## src/rtl/bcd_pkg.sv

```systemverilog
// Shared BCD definitions: digit width, largest legal digit, subtractor FSM
// encoding and the digit-validity check.
package bcd_pkg;

  localparam int              DIGIT_W = 4;
  localparam logic [DIGIT_W-1:0] BCD_MAX = 4'd9;

  typedef enum logic [1:0] {
    IDLE = 2'd0,
    RUN  = 2'd1,
    DONE = 2'd2,
    NEG  = 2'd3
  } state_t;

  function automatic logic digit_invalid(input logic [DIGIT_W-1:0] d);
    return d > BCD_MAX;
  endfunction

endpackage

```

## src/rtl/bcd_digit_sub.sv

```systemverilog
// Single BCD digit subtractor: diff = a - b - bin, with a decimal borrow.
module bcd_digit_sub
  import bcd_pkg::*;
(
  input  logic [DIGIT_W-1:0] a,
  input  logic [DIGIT_W-1:0] b,
  input  logic               bin,
  output logic [DIGIT_W-1:0] diff,
  output logic               bout
);

  // Five bits hold the signed range -16..15; bit 4 is the sign.
  logic [DIGIT_W:0] t;

  assign t    = {1'b0, a} - {1'b0, b} - {{DIGIT_W{1'b0}}, bin};
  assign bout = t[DIGIT_W];
  assign diff = t[DIGIT_W] ? t[DIGIT_W-1:0] + 4'd10 : t[DIGIT_W-1:0];

endmodule

```

## src/rtl/bcd_sub_serial.sv

```systemverilog
// Digit-serial BCD subtractor, one digit per clock, LSD first.
// Define BCD_SUB_SIGNMAG_EN to return sign-magnitude instead of ten's complement.
module bcd_sub_serial
  import bcd_pkg::*;
#(
  parameter int NDIGITS = 4
) (
  input  logic                   clk,
  input  logic                   rst,
  input  logic                   start,
  input  logic                   bin,
  input  logic [4*NDIGITS-1:0]   a,
  input  logic [4*NDIGITS-1:0]   b,
  output logic                   busy,
  output logic                   done,
  output logic [4*NDIGITS-1:0]   diff,
  output logic                   bout,
  output logic                   invalid
);

  localparam int IDX_W = (NDIGITS > 1) ? $clog2(NDIGITS) : 1;
  localparam logic [IDX_W-1:0] LAST = IDX_W'(NDIGITS - 1);

  state_t state, state_next;

  logic [NDIGITS-1:0][DIGIT_W-1:0] wa, wb, wr, wr_next;
  logic [IDX_W-1:0]                idx;
  logic                            borrow, inv_w, start_inv, last;
  logic [DIGIT_W-1:0]              op_a, op_b, sub_diff;
  logic                            sub_bout;

  assign last = (idx == LAST);
  assign busy = (state == RUN) || (state == NEG);
  assign done = (state == DONE);

  bcd_digit_sub u_digit (
    .a    (op_a),
    .b    (op_b),
    .bin  (borrow),
    .diff (sub_diff),
    .bout (sub_bout)
  );

  // NOTE: every combinational output gets a default first so no path can infer a latch.
  always_comb begin
    start_inv = 1'b0;
    for (int i = 0; i < NDIGITS; i++) begin
      start_inv = start_inv | digit_invalid(a[i*DIGIT_W +: DIGIT_W])
                            | digit_invalid(b[i*DIGIT_W +: DIGIT_W]);
    end
  end

  always_comb begin
    op_a = wa[idx];
    op_b = wb[idx];
`ifdef BCD_SUB_SIGNMAG_EN
    if (state == NEG) begin
      op_a = '0;
      op_b = wr[idx];
    end
`endif
    wr_next      = wr;
    wr_next[idx] = sub_diff;
  end

  always_comb begin
    state_next = state;
    unique case (state)
      IDLE: if (start) state_next = RUN;
      RUN: begin
        if (last) begin
`ifdef BCD_SUB_SIGNMAG_EN
          state_next = sub_bout ? NEG : DONE;
`else
          state_next = DONE;
`endif
        end
      end
`ifdef BCD_SUB_SIGNMAG_EN
      NEG:  if (last) state_next = DONE;
`endif
      DONE: state_next = start ? RUN : IDLE;
      default: state_next = IDLE;
    endcase
  end

  // NOTE: sequential state uses non-blocking assignments so all registers update together.
  always_ff @(posedge clk) begin
    if (rst) state <= IDLE;
    else     state <= state_next;
  end

  // NOTE: the working registers are reset too; they are few and it keeps reset state fully known.
  always_ff @(posedge clk) begin
    if (rst) begin
      wa      <= '0;
      wb      <= '0;
      wr      <= '0;
      idx     <= '0;
      borrow  <= 1'b0;
      inv_w   <= 1'b0;
      diff    <= '0;
      bout    <= 1'b0;
      invalid <= 1'b0;
    end else begin
      unique case (state)
        IDLE, DONE: begin
          if (start) begin
            wa     <= a;
            wb     <= b;
            borrow <= bin;
            inv_w  <= start_inv;
            idx    <= '0;
          end
        end
        RUN: begin
          wr     <= wr_next;
          borrow <= sub_bout;
          idx    <= last ? '0 : idx + 1'b1;
          if (last) begin
`ifdef BCD_SUB_SIGNMAG_EN
            // Negative: keep the result internal and negate it in NEG first.
            if (sub_bout) begin
              borrow <= 1'b0;
            end else begin
              diff    <= wr_next;
              bout    <= 1'b0;
              invalid <= inv_w;
            end
`else
            diff    <= wr_next;
            bout    <= sub_bout;
            invalid <= inv_w;
`endif
          end
        end
`ifdef BCD_SUB_SIGNMAG_EN
        NEG: begin
          wr     <= wr_next;
          borrow <= sub_bout;
          idx    <= last ? '0 : idx + 1'b1;
          if (last) begin
            diff    <= wr_next;
            bout    <= 1'b1;
            invalid <= inv_w;
          end
        end
`endif
        default: ;
      endcase
    end
  end

endmodule

```

## config.mk

```make
export PLATFORM = asap7
export DESIGN_NAME = bcd_sub_serial
export DESIGN_NICKNAME = d
export VERILOG_FILES = /design/src/rtl/bcd_pkg.sv /design/src/rtl/bcd_digit_sub.sv /design/src/rtl/bcd_sub_serial.sv
export SDC_FILE = /design/constraint.sdc
export NUM_CORES = 1
export LEC_CHECK = 0
export BUFFER_PORTS_ARGS = -buffer_cell BUFx2_ASAP7_75t_R
export CORE_UTILIZATION = 53
export CORNER = BC
export CTS_BUF_LIST = BUFx8_ASAP7_75t_R
export DETAILED_ROUTE_END_ITERATION = 8
export PLACE_DENSITY = 0.85
export SYNTH_ARGS = -nofsm -noshare
export SYNTH_HDL_FRONTEND = slang
export SYNTH_SLANG_ARGS = --single-unit
export TNS_END_PERCENT = 10
```

## constraint.sdc

```tcl
# times in ps, capacitances in fF
create_clock -name clk -period 320 [get_ports clk]
set_input_delay 32 -clock clk [delete_from_list [all_inputs] [get_ports clk]]
set_output_delay 32 -clock clk [all_outputs]
set_load 2 [all_outputs]
```

==> qor.txt, run 1 <==
STA
----------------------------------------------------------------------------------------------------
Final period demand of the worst path                                                         308 ps
Final setup slack of the worst path                                                          12.1 ps
Period Utilization, post-route                                                                 0.962
Highest clock rate                                                                          3250 MHz
Unrepaired setup endpoints after global routing                                                false
Worst slew pin tran                                                                           105 ps
Slew Limit Headroom                                                                            0.670
Worst hold slack                                                                             11.8 ps
Final setup violation count                                                                        0
Max-slew violations                                                                                0
Final worst clock skew                                                                       2.41 ps
Number of hold-slack violations in the final timing report                                         0

LAYOUT
----------------------------------------------------------------------------------------------------
Final std cell area, no fill                                                                56.7 µm²
# nets final                                                                                     457
Sequential Area                                                                             19.8 µm²
Number of inserted filler cells in the final layout                                              475
Layout overhead on the synthesized area                                                        12.3%
Core Util, Final                                                                               0.617
Area of combinational cells with multiple inputs                                            25.9 µm²
Antenna diode instance count                                                                       0
Fraction of layout instances using a drive strength above 1                                    0.454

DETAILED ROUTING
----------------------------------------------------------------------------------------------------
Drt drc                                                                                            0
Average wire per cell in the routed design                                                   1.76 µm
Starting DRC count in detailed routing                                                            94
Routed via count divided by cell count                                                          6.95
Post-route M2 wirelength                                                                      342 µm
Number of optimization iterations in the first detailed-route pass                                 4
Routed Wire Length                                                                            869 µm
Overall via count from detail_route                                                             3428
Number of antenna-violating nets in the routed design                                              0
Wire length on M4                                                                              76 µm
Highest metal layer used by the detailed router                                                   M5
Detailed-routed wire length on M3                                                             413 µm

LOGIC SYNTHESIS
----------------------------------------------------------------------------------------------------
Largest cells by area after synthesis                                                   DFFHQNx1 39%, OA211x2 15%, NAND2x1 11%, OA21x2 3.0%, BUFx2 2.9%
Cell type with the largest total area after synthesis                                       DFFHQNx1
#FFs+latches synth                                                                                68
Total standard cell area after synthesis                                                    50.4 µm²
Post-Synthesis Mean Instance Area                                                          0.135 µm²
Library cells used by synthesis                                                                   37
Flip-flop cell with the highest count after synthesis                                       DFFHQNx1
Proportion of synthesized chip area in sequential cells                                        0.393
Yosys warning count                                                                                1
Area fraction of the dominant cell type after synthesis                                        0.393
Syn_nets                                                                                         412
Async SR Flop Fraction                                                                             0
Synthesized netlist cell count                                                                   374

CRITICAL PATH
----------------------------------------------------------------------------------------------------
R2R Path End                                                                                   wr[3]
Startpoint type of the worst setup path                                                    flip-flop
WP buf/inv                                                                                         3
Max stage delay on crit path                                                                   44 ps
Cells traversed along the worst timing path                                             BUFx6f > INVx5 > AO21x1 > OR2x2 > OA21x2 > FAx1 > FAx1 > BUFx6f > OR4x1 > OAI21x1 > AO221x1 > OAI21x1 > OAI21x1
Worst Setup End Kind                                                                       flip-flop
Maximum fanout along the worst path                                                                8
Worst-path cell with the longest stage delay                                                DFFHQNx1
R2R Setup Slk                                                                                  12 ps
Top Family by Delay on Critical Path                                                    compound AO/OA/AOI/OAI gates
Most common cell type on the critical path                                                   OAI21x1
Required time reported for the critical path endpoint                                         350 ps
Type of the worst setup path                                                              reg -> reg
Number of cells traversed by the worst register-to-register path                                  13
Arrival time at the worst endpoint                                                            338 ps
FF-to-FF Start                                                                                idx[1]

POWER
----------------------------------------------------------------------------------------------------
Ratio of total power to cell area                                                       14600 nW/µm²
Combinational share of power                                                                   0.235
Flop pwr share                                                                                 0.437
Switch share                                                                                   0.290
Fraction of power consumed by the clock network                                                0.327
Power spent charging and discharging nets                                                   0.240 mW
Static leakage                                                                               37.1 nW
Peak supply drop                                                                             4.83 mV
Internal                                                                                    0.587 mW

PLACED DESIGN
----------------------------------------------------------------------------------------------------
Port buffer count                                                                                 55
Worst setup slack before clock tree synthesis                                              0.0840 ps
Post-detailed-placement cell area                                                           54.4 µm²
Dpl hpwl                                                                                      643 µm
Routability Congestion                                                                         0.561

DIE
----------------------------------------------------------------------------------------------------
Overall die width                                                                            11.8 µm
Die boundary height                                                                          11.8 µm
I/O pins                                                                                          56
Initial core utilization                                                                       0.549
Floorplan die area                                                                           138 µm²
Placement Rows                                                                                    35
Floorplan core area                                                                         91.9 µm²

CLOCK TREE
----------------------------------------------------------------------------------------------------
Resized cells post-CTS                                                                             0
Deepest clock path buffer count                                                                    2
Root cell of the clock tree                                                                    BUFx8
Post-CTS Setup Bufs                                                                                0
Clock latency on the worst-skew pair                                                           40 ps
H-Tree Depth                                                                                       3
CTS tree                                                                                       built
Clock-pin slew reported for the worst setup and hold paths after clock tree synthesis          12 ps
Hold bufs inserted after CTS                                                                       0
Clock sink count                                                                                  68
Clock buffer count from CTS                                                                        9

GRT
----------------------------------------------------------------------------------------------------
Global-route wire length before repair                                                       1.43 mm
Total global routing overflow                                                                      0
Global-route usage over all layers                                                            0.0792
Via count of the first global-routing pass                                                      3179
Largest net degree at the start of global routing                                                 48

WORST HOLD PATH
----------------------------------------------------------------------------------------------------
Startpoint of the most critical hold path                                                       b[4]
Type of the most critical hold path                                                        in -> reg
Hold-critical path endpoint                                                                    wb[4]
Cells on Worst Hold Path                                                                           2

STATUS
----------------------------------------------------------------------------------------------------
Result of the run                                                                       finished, final reports clean

JOB
----------------------------------------------------------------------------------------------------
Max-cap viol count                                                                                 0

==> registers in the layout (all words and copies together), names as in the netlist, 2 cells and up <==
register,cells
wb,16
diff,16
idx,2
wr,12
state,2
wa,16
==> stage by stage <==
stage	power [mW]	setup TNS (ps)	instances
CTS	0.828	0	493
finish	0.827	0	493
detailed placement	0.564	0	478
floorplan	0.544	-58.1	374
global placement	0.561	0	478
global route	0.847	0	493
==> cell families (layout without fill, tap and decap cells) <==
kind of cell,count (synthesis),in the layout,share of synthesized area
buf+inv,65,114,0.0957
compound gates,118,118,0.282
flops,68,68,0.393
xor+xnor,1,1,0.00347
simple gates,119,119,0.215
fa+ha+maj,3,3,0.0107
==> cell usage after synthesis, types with 2 or more instances <==
master    instances
BUFx3             2
AO211x2           5
OR2x4             2
OAI21x1           9
OR3x1             6
OR2x2             7
DFFHQNx1         68
BUFx2            20
BUFx12f           2
OR4x2             2
NAND2x1          66
INVx1            32
AND2x2           10
AOI21x1           4
OR4x1             4
NOR2x1            8
BUFx8             3
AOI211x1          5
INVx5             2
BUFx6f            3
AO21x1           11
AND2x4            2
AND3x1            8
AO221x1           2
OA21x2           15
OA211x2          64
FAx1              2
==> worst reg2reg max path, stage by stage (launching register included) <==
cell and delay [ps]:
DFFHQNx1 44, BUFx6f 19, INVx5 9, AO21x1 16, OR2x2 16, OA21x2 14, FAx1 23, FAx1 44
BUFx6f 22, OR4x1 31, OAI21x1 10, AO221x1 18, OAI21x1 18, OAI21x1 14
==> worst max-delay path by stage <==
stage	startpoint	to	slack (ps)	cells after the start
after global routing	idx[1]	wr[3]	1	13
after detailed placement	idx[1]	wr[2]	0.08	13
after global placement	idx[1]	wr[11]	9	13
final	idx[1]	wr[3]	12	13
after CTS	idx[1]	wr[3]	1	13
after floorplan	idx[1]	wr[2]	-11	14
==> layer usage <==
metal | vias to the layer above | global-route usage
M7 | - | 0
M6 | 0 | 0
M5 | 0 | 0.0309
M4 | 37 | 0.0330
M3 | 186 | 0.151
M2 | 1827 | 0.174
M1 | 1378 | -
==> layout make-up <==
cell class / count / share of cell area
Timing Repair Buffer: 65 / 0.0924
Clock buffer: 10 / 0.0309
Inverter: 34 / 0.0283
Tap cell: 70 / 0.0360
Multi-Input combinational cell: 241 / 0.456
Clock inverter: 5 / 0.00618
Sequential cell: 68 / 0.350
==> placed cells by master, fill, tap and decap left out, drive strengths merged, types with 9 or more instances in the layout <==
| master | Yosys | layout |
|---|---|---|
| AO21 | 11 | 11 |
| OAI21 | 9 | 9 |
| BUF | 31 | 75 |
| NAND2 | 66 | 66 |
| OR2 | 9 | 9 |
| AND2 | 12 | 12 |
| OA211 | 64 | 64 |
| INV | 34 | 39 |
| DFFHQN | 68 | 68 |
| OA21 | 15 | 15 |
==> power groups by stage <==
stage               Sequential (mW)  Combinational, mW  Clock, mW
global placement              0.371              0.190          0
CTS                           0.362              0.194      0.272
floorplan                     0.368              0.176          0
global route                  0.363              0.202      0.282
finish                        0.362              0.195      0.271
detailed placement            0.371              0.193          0
(Power assumes the default switching activity.)
==> run 2: changes to the inputs <==
--- a/config.mk
+++ b/config.mk
@@ -6,6 +6,7 @@
 export NUM_CORES = 1
 export LEC_CHECK = 0
 export BUFFER_PORTS_ARGS = -buffer_cell BUFx2_ASAP7_75t_R
+export CORE_ASPECT_RATIO = 0.75
 export CORE_UTILIZATION = 53
 export CORNER = BC
 export CTS_BUF_LIST = BUFx8_ASAP7_75t_R
==> run 2 against run 1 <==
Net effect: combinational power barely moved; maximum frequency fell by 0.63%; core utilization rose by 0.064 points; first-iteration DRC count rose by 41%; clock skew rose by 0.38 ps; cell count fell by 2.0%; via count fell by 0.41%; routed wire length rose by 1.2%; clock power fell by 5%; worst hold slack got worse by 1.1 ps; critical path type unchanged; critical endpoint is now wr[11]; largest power group unchanged.
==> qor.txt, run 2 (synthesis results as in run 1) <==
STATUS
----------------------------------------------------------------------------------------------------
Result of the run                                                                       finished, final reports clean

PLACED DESIGN
----------------------------------------------------------------------------------------------------
Instance count after placement with tap cells included                                           468   -2.1%
Routability Congestion                                                                         0.535   -4.6%
Dpl hpwl                                                                                      651 µm   +1.2%
Port buffer count                                                                                 55   unchanged

POWER
----------------------------------------------------------------------------------------------------
Static leakage                                                                               36.9 nW   -0.65%
Peak supply drop                                                                             6.87 mV   +42%
Ratio of total power to cell area                                                       14500 nW/µm²   -0.85%

DETAILED ROUTING
----------------------------------------------------------------------------------------------------
Number of antenna-violating nets in the routed design                                              0   unchanged
Detailed-routed wire length on M3                                                             377 µm   -8.7%
Wire length on M4                                                                              91 µm   +20%
Starting DRC count in detailed routing                                                           133   +41%
Number of optimization iterations in the first detailed-route pass                                 4   unchanged
Drt drc                                                                                            0   unchanged
Post-route M2 wirelength                                                                      364 µm   +6.4%
Routed Wire Length                                                                            879 µm   +1.2%
Average wire per cell in the routed design                                                   1.82 µm   +3.2%
Routed via count divided by cell count                                                          7.07   +1.7%
Overall via count from detail_route                                                             3414   -0.41%

LAYOUT
----------------------------------------------------------------------------------------------------
Fraction of layout instances using a drive strength above 1                                    0.454   unchanged
Antenna diode instance count                                                                       0   unchanged
Largest registers                                                                       diff (16), wa (16), wb (16)
Most common library cell in the layout ignoring fill and taps                               DFFHQNx1
Commonest cells after routing, fill and taps aside                                      68 x DFFHQNx1, 65 x NAND2x1, 64 x OA211x2
Layout overhead on the synthesized area                                                        11.4%
Number of cells in the finished layout apart from fillers                                        483   -2.0%
# nets final                                                                                     457   unchanged

DIE
----------------------------------------------------------------------------------------------------
Initial core utilization                                                                       0.554   +0.00528
Die boundary height                                                                          10.4 µm   -11%
Overall die width                                                                            13.3 µm   +13%
I/O pins                                                                                          56   unchanged
Placement Rows                                                                                    30   -14%
Floorplan die area                                                                           139 µm²   +0.29%
Floorplan core area                                                                         91.0 µm²   -0.95%

GRT
----------------------------------------------------------------------------------------------------
M2 Usage GRT                                                                                   0.190   +0.0161
Global-route usage over all layers                                                            0.0803   +0.00111
Total global routing overflow                                                                      0   unchanged
M3 demand-to-capacity share in global routing                                                  0.133   -0.0178
Global-route wire length before repair                                                       1.44 mm   +0.42%
Highest-utilization routing layer at the global route stage                                       M2
Via count of the first global-routing pass                                                      3098   -2.5%
Largest net degree at the start of global routing                                                 44   -8.3%
M4 Resource Use GR                                                                            0.0386   +0.00558

CLOCK TREE
----------------------------------------------------------------------------------------------------
CTS tree                                                                                       built
Resized cells post-CTS                                                                             0   unchanged
H-Tree Depth                                                                                       3   unchanged
Root cell of the clock tree                                                                    BUFx8
Clock sink count                                                                                  68   unchanged
Clock-pin slew reported for the worst setup and hold paths after clock tree synthesis          13 ps   about the same
Clock buffer count from CTS                                                                        9   unchanged
Deepest clock path buffer count                                                                    2   unchanged
Hold bufs inserted after CTS                                                                       0   unchanged
Clock latency on the worst-skew pair                                                           41 ps   about the same
Post-CTS Setup Bufs                                                                                0   unchanged

STA
----------------------------------------------------------------------------------------------------
Slew Limit Headroom                                                                            0.684   +0.0139
Period Utilization, post-route                                                                 0.968   +0.00611
Final period demand of the worst path                                                         310 ps   +1.95 ps
Worst slew pin tran                                                                           101 ps   -4.46 ps
Final worst clock skew                                                                       2.78 ps   +0.375 ps
Number of hold-slack violations in the final timing report                                         0   unchanged
Final setup violation count                                                                        0   unchanged
Fin Setup TNS                                                                                   0 ps   unchanged
Max-slew violations                                                                                0   unchanged
Highest clock rate                                                                          3230 MHz   -0.63%
Unrepaired setup endpoints after global routing                                                false

CRITICAL PATH
----------------------------------------------------------------------------------------------------
FF-to-FF Start                                                                                idx[1]
R2R Setup Slk                                                                                  10 ps   -2 ps
R2R Path End                                                                                  wr[11]
Startpoint type of the worst setup path                                                    flip-flop
Worst Setup End Kind                                                                       flip-flop
Arrival time at the worst endpoint                                                            339 ps   about the same
Number of cells traversed by the worst register-to-register path                                  12   -1
Maximum fanout along the worst path                                                                8   unchanged
Required time reported for the critical path endpoint                                         349 ps   about the same
Type of the worst setup path                                                              reg -> reg

WORST HOLD PATH
----------------------------------------------------------------------------------------------------
Startpoint of the most critical hold path                                                       a[4]
Cells on Worst Hold Path                                                                           2   unchanged
Type of the most critical hold path                                                        in -> reg
Hold-critical path endpoint                                                                    wa[4]

JOB
----------------------------------------------------------------------------------------------------
Max-cap viol count                                                                                 0   unchanged

-- run 2: changes by cell type in the layout (fill, tap and decap cells not counted), sizes merged --
cell  delta
BUF      -1
INV      +1
-- run 2: worst max-delay path: stages, from the launching register on --
cell and delay [ps]:
DFFHQNx1 43, BUFx3 21, AND2x2 17, AO21x1 16, OA21x2 19, FAx1 24
FAx1 43, BUFx6f 21, OR4x1 31, OAI21x1 10, AO221x1 18, OAI21x1 18
OAI21x1 13
-- run 2: report_power, final --
| part | internal [mW] | total, mW | switching, mW |
|---|---|---|---|
| Clock | 0.134 | 0.257 | 0.122 |
| Sequential | 0.345 | 0.363 | 0.0172 |
| Combinational | 0.0942 | 0.194 | 0.0996 |
| Total | 0.574 | 0.813 | 0.239 |
-- run 2: cell type report --
type	count	area, µm²
clock buffer	9	1.57
clock inverter	6	0.394
fill	433	34.8
inverter	34	1.60
multi-input combinational	241	25.9
sequential	68	19.8
tap	60	1.75
timing repair buffer	65	5.18
-- run 2: worst max path at each step --
stage / start / end / slack [ps] / cells after the start
after floorplan: idx[1] / wr[2] / -11 / 14
after global placement: idx[1] / wr[11] / 17 / 13
after detailed placement: idx[1] / wr[11] / 12 / 12
after CTS: idx[1] / wr[11] / 11 / 12
after global routing: idx[1] / wr[7] / 2 / 12
final: idx[1] / wr[11] / 10 / 12
-- run 2: through the flow --
stage          power (mW)  setup WS (ps)  area (µm²)  hold slack (ps)  utilization
2_1_floorplan       0.544          -11.1        50.6             37.6            -
3_3_place_gp        0.562           16.7        54.2             45.3        0.596
3_5_place_dp        0.564           11.7        54.2             46.3        0.596
4_1_cts             0.814           10.7        56.2             10.3        0.617
5_1_grt             0.835           2.02        56.2             9.25        0.617
6_report            0.813           10.1        56.2             10.7        0.617
-- run 2: routing by layer --
metal	part of all wire	up-vias
M1	-	1377
M2	0.41	1786
M3	0.43	206
M4	0.10	45
M5	0.052	0
M6	0	0
M7	0	-
==> run 3: changes to the inputs <==
--- a/config.mk
+++ b/config.mk
@@ -7,11 +7,11 @@
 export LEC_CHECK = 0
 export BUFFER_PORTS_ARGS = -buffer_cell BUFx2_ASAP7_75t_R
 export CORE_ASPECT_RATIO = 0.75
-export CORE_UTILIZATION = 53
+export CORE_UTILIZATION = 64
 export CORNER = BC
 export CTS_BUF_LIST = BUFx8_ASAP7_75t_R
 export DETAILED_ROUTE_END_ITERATION = 8
-export PLACE_DENSITY = 0.85
+export PLACE_DENSITY = 0.95
 export SYNTH_ARGS = -nofsm -noshare
 export SYNTH_HDL_FRONTEND = slang
 export SYNTH_SLANG_ARGS = --single-unit
==> constraint.sdc (replaced) <==
# times in ps, capacitances in fF
create_clock -name clk -period 400 [get_ports clk]
set_input_delay 40 -clock clk [delete_from_list [all_inputs] [get_ports clk]]
set_output_delay 40 -clock clk [all_outputs]
set_load 0.5 [all_outputs]
==> run 3 against run 2 <==
Net effect: sequential cell count stayed put; largest cell class unchanged; via count increased by 3.0%; cell count fell by 1.0%.
==> qor.txt, run 3 (synthesis results as in run 1) <==
DIE
----------------------------------------------------------------------------------------------------
Initial core utilization                                                                       0.654   +0.0993
Die boundary height                                                                          9.69 µm   -7.3%
Floorplan core area                                                                         77.2 µm²   -15%
Placement Rows                                                                                    28   -6.7%
Overall die width                                                                            12.3 µm   -7.6%
I/O pins                                                                                          56   unchanged
Floorplan die area                                                                           119 µm²   -14%

LAYOUT
----------------------------------------------------------------------------------------------------
Most common library cell in the layout ignoring fill and taps                               DFFHQNx1
Largest registers                                                                       diff (16), wa (16), wb (16)
Fraction of layout instances using a drive strength above 1                                    0.455   +0.00108
Final std cell area, no fill                                                                56.1 µm²   -0.18%
Number of cells in the finished layout apart from fillers                                        478   -1.0%
Layout overhead on the synthesized area                                                        11.2%
Commonest cells after routing, fill and taps aside                                      68 x DFFHQNx1, 65 x NAND2x1, 64 x OA211x2
Antenna diode instance count                                                                       0   unchanged
# nets final                                                                                     455   -0.44%

CLOCK TREE
----------------------------------------------------------------------------------------------------
Clock-pin slew reported for the worst setup and hold paths after clock tree synthesis          14 ps   about the same
H-Tree Depth                                                                                       3   unchanged
Hold bufs inserted after CTS                                                                       0   unchanged
Clock latency on the worst-skew pair                                                           42 ps   about the same
Clock buffer count from CTS                                                                        9   unchanged
Resized cells post-CTS                                                                             0   unchanged
CTS tree                                                                                       built
Root cell of the clock tree                                                                    BUFx8
Clock sink count                                                                                  68   unchanged
Deepest clock path buffer count                                                                    2   unchanged
Post-CTS Setup Bufs                                                                                3   +3

CRITICAL PATH
----------------------------------------------------------------------------------------------------
R2R Path End                                                                                diff[15]
R2R Setup Slk                                                                                  20 ps   +10 ps
Number of cells traversed by the worst register-to-register path                                  12   unchanged
Type of the worst setup path                                                              reg -> reg
WP buf/inv                                                                                         2   unchanged
Startpoint type of the worst setup path                                                    flip-flop
Arrival time at the worst endpoint                                                            407 ps   +67 ps
Worst-path cell with the longest stage delay                                                    FAx1
FF-to-FF Start                                                                                idx[1]
Max stage delay on crit path                                                                   85 ps   +42 ps
Maximum fanout along the worst path                                                               22   +14
Worst Setup End Kind                                                                       flip-flop
Cells traversed along the worst timing path                                             BUFx3 > AND2x2 > AO21x1 > OR2x2 > OA21x2 > FAx1 > BUFx3 > OR4x1 > OAI21x1 > AO221x1 > OAI21x1 > AOI21x1
Required time reported for the critical path endpoint                                         427 ps   +77 ps
Top Family by Delay on Critical Path                                                    compound AO/OA/AOI/OAI gates

DETAILED ROUTING
----------------------------------------------------------------------------------------------------
Drt drc                                                                                            0   unchanged
Number of optimization iterations in the first detailed-route pass                                 4   unchanged
Starting DRC count in detailed routing                                                           112   -16%
Routed via count divided by cell count                                                          7.36   +4.1%
Routed Wire Length                                                                            891 µm   +1.4%
Overall via count from detail_route                                                             3517   +3.0%
Average wire per cell in the routed design                                                   1.86 µm   +2.4%
Number of antenna-violating nets in the routed design                                              0   unchanged

GRT
----------------------------------------------------------------------------------------------------
Total global routing overflow                                                                      0   unchanged
Global-route usage over all layers                                                            0.0976   +0.0173
Via count of the first global-routing pass                                                      3294   +6.3%
Largest net degree at the start of global routing                                                 42   -4.5%
Global-route wire length before repair                                                       1.49 mm   +3.4%

STA
----------------------------------------------------------------------------------------------------
Worst hold slack                                                                             17.7 ps   +7.00 ps
Slew Limit Headroom                                                                            0.418   -0.266
Worst slew pin tran                                                                           186 ps   +85.3 ps
Number of hold-slack violations in the final timing report                                         0   unchanged
Final worst clock skew                                                                       3.09 ps   +0.303 ps
Period Utilization, post-route                                                                 0.950   -0.0188
Highest clock rate                                                                          2630 MHz   -18%
Unrepaired setup endpoints after global routing                                                false
Final setup slack of the worst path                                                          20.2 ps   +10.0 ps
Max-slew violations                                                                                0   unchanged
Final setup violation count                                                                        0   unchanged
Final period demand of the worst path                                                         380 ps   +70.0 ps

POWER
----------------------------------------------------------------------------------------------------
Ratio of total power to cell area                                                       12000 nW/µm²   -17%
Overall power of the completed layout                                                       0.671 mW   -18%
Peak supply drop                                                                             3.70 mV   -46%
Static leakage                                                                               36.3 nW   -1.5%

PLACED DESIGN
----------------------------------------------------------------------------------------------------
Port buffer count                                                                                 55   unchanged
Dpl hpwl                                                                                      646 µm   -0.75%
Routability Congestion                                                                         0.550   +2.8%
Worst setup slack before clock tree synthesis                                               -12.6 ps   -24.4 ps
Post-detailed-placement cell area                                                           53.4 µm²   -1.5%
Instance count after placement with tap cells included                                           459   -1.9%

JOB
----------------------------------------------------------------------------------------------------
Max-cap viol count                                                                                 0   unchanged

WORST HOLD PATH
----------------------------------------------------------------------------------------------------
Type of the most critical hold path                                                        in -> reg
Hold-critical path endpoint                                                                    wa[0]
Cells on Worst Hold Path                                                                           2   unchanged
Startpoint of the most critical hold path                                                       a[0]

STATUS
----------------------------------------------------------------------------------------------------
Result of the run                                                                       finished, final reports clean

## run 3: changes by cell type in the layout (fill, tap and decap cells not counted)
cell          before  now
BUFx6f             5    1
INVx4              0    1
BUFx3              5    7
INVx5              3    4
CKINVDCx5p33       0    1
INVx2              3    1
INVx3              1    2
INVx1             33   32
## run 3: layer usage
| metal | track usage | vias to the layer above | routed length [µm] |
|---|---|---|---|
| M7 | 0 | - | 0 |
| M5 | 0.0339 | 0 | 33 |
| M4 | 0.0383 | 44 | 93 |
| M2 | 0.220 | 1869 | 344 |
| M6 | 0 | 0 | 0 |
| M3 | 0.184 | 230 | 419 |
| M1 | - | 1374 | - |
## run 3: cell type report
type,instances,area [µm²]
flip-flops and latches,68,19.8
multi-input cells,241,25.9
repair buffers,63,4.77
well taps,56,1.63
clock buffers,9,1.57
inverters,34,1.60
fillers,367,21.1
clock inverters,7,0.816
## run 3: metrics by stage
stage	setup TNS, ps	utilization
global route	0	0.727
CTS	0	0.727
global placement	0	0.692
detailed placement	-89.6	0.692
finish	0	0.727
floorplan	0	-
## run 3: worst max-delay path by stage
stage,start,endpoint,slack [ps],cells after the start
final,idx[1],diff[15],20,12
after global routing,idx[1],diff[15],11,12
after CTS,idx[1],diff[15],26,12
after detailed placement,idx[1],wr[11],-13,11
after global placement,idx[1],wr[11],0.04,11
after floorplan,idx[1],wr[2],40,14
## run 3: power breakdown
group	internal, mW	total [mW]	leakage, nW	switching [mW]
clock network	0.113	0.223	1.82	0.110
registers	0.276	0.290	11.1	0.0138
logic	0.0768	0.158	23.4	0.0811
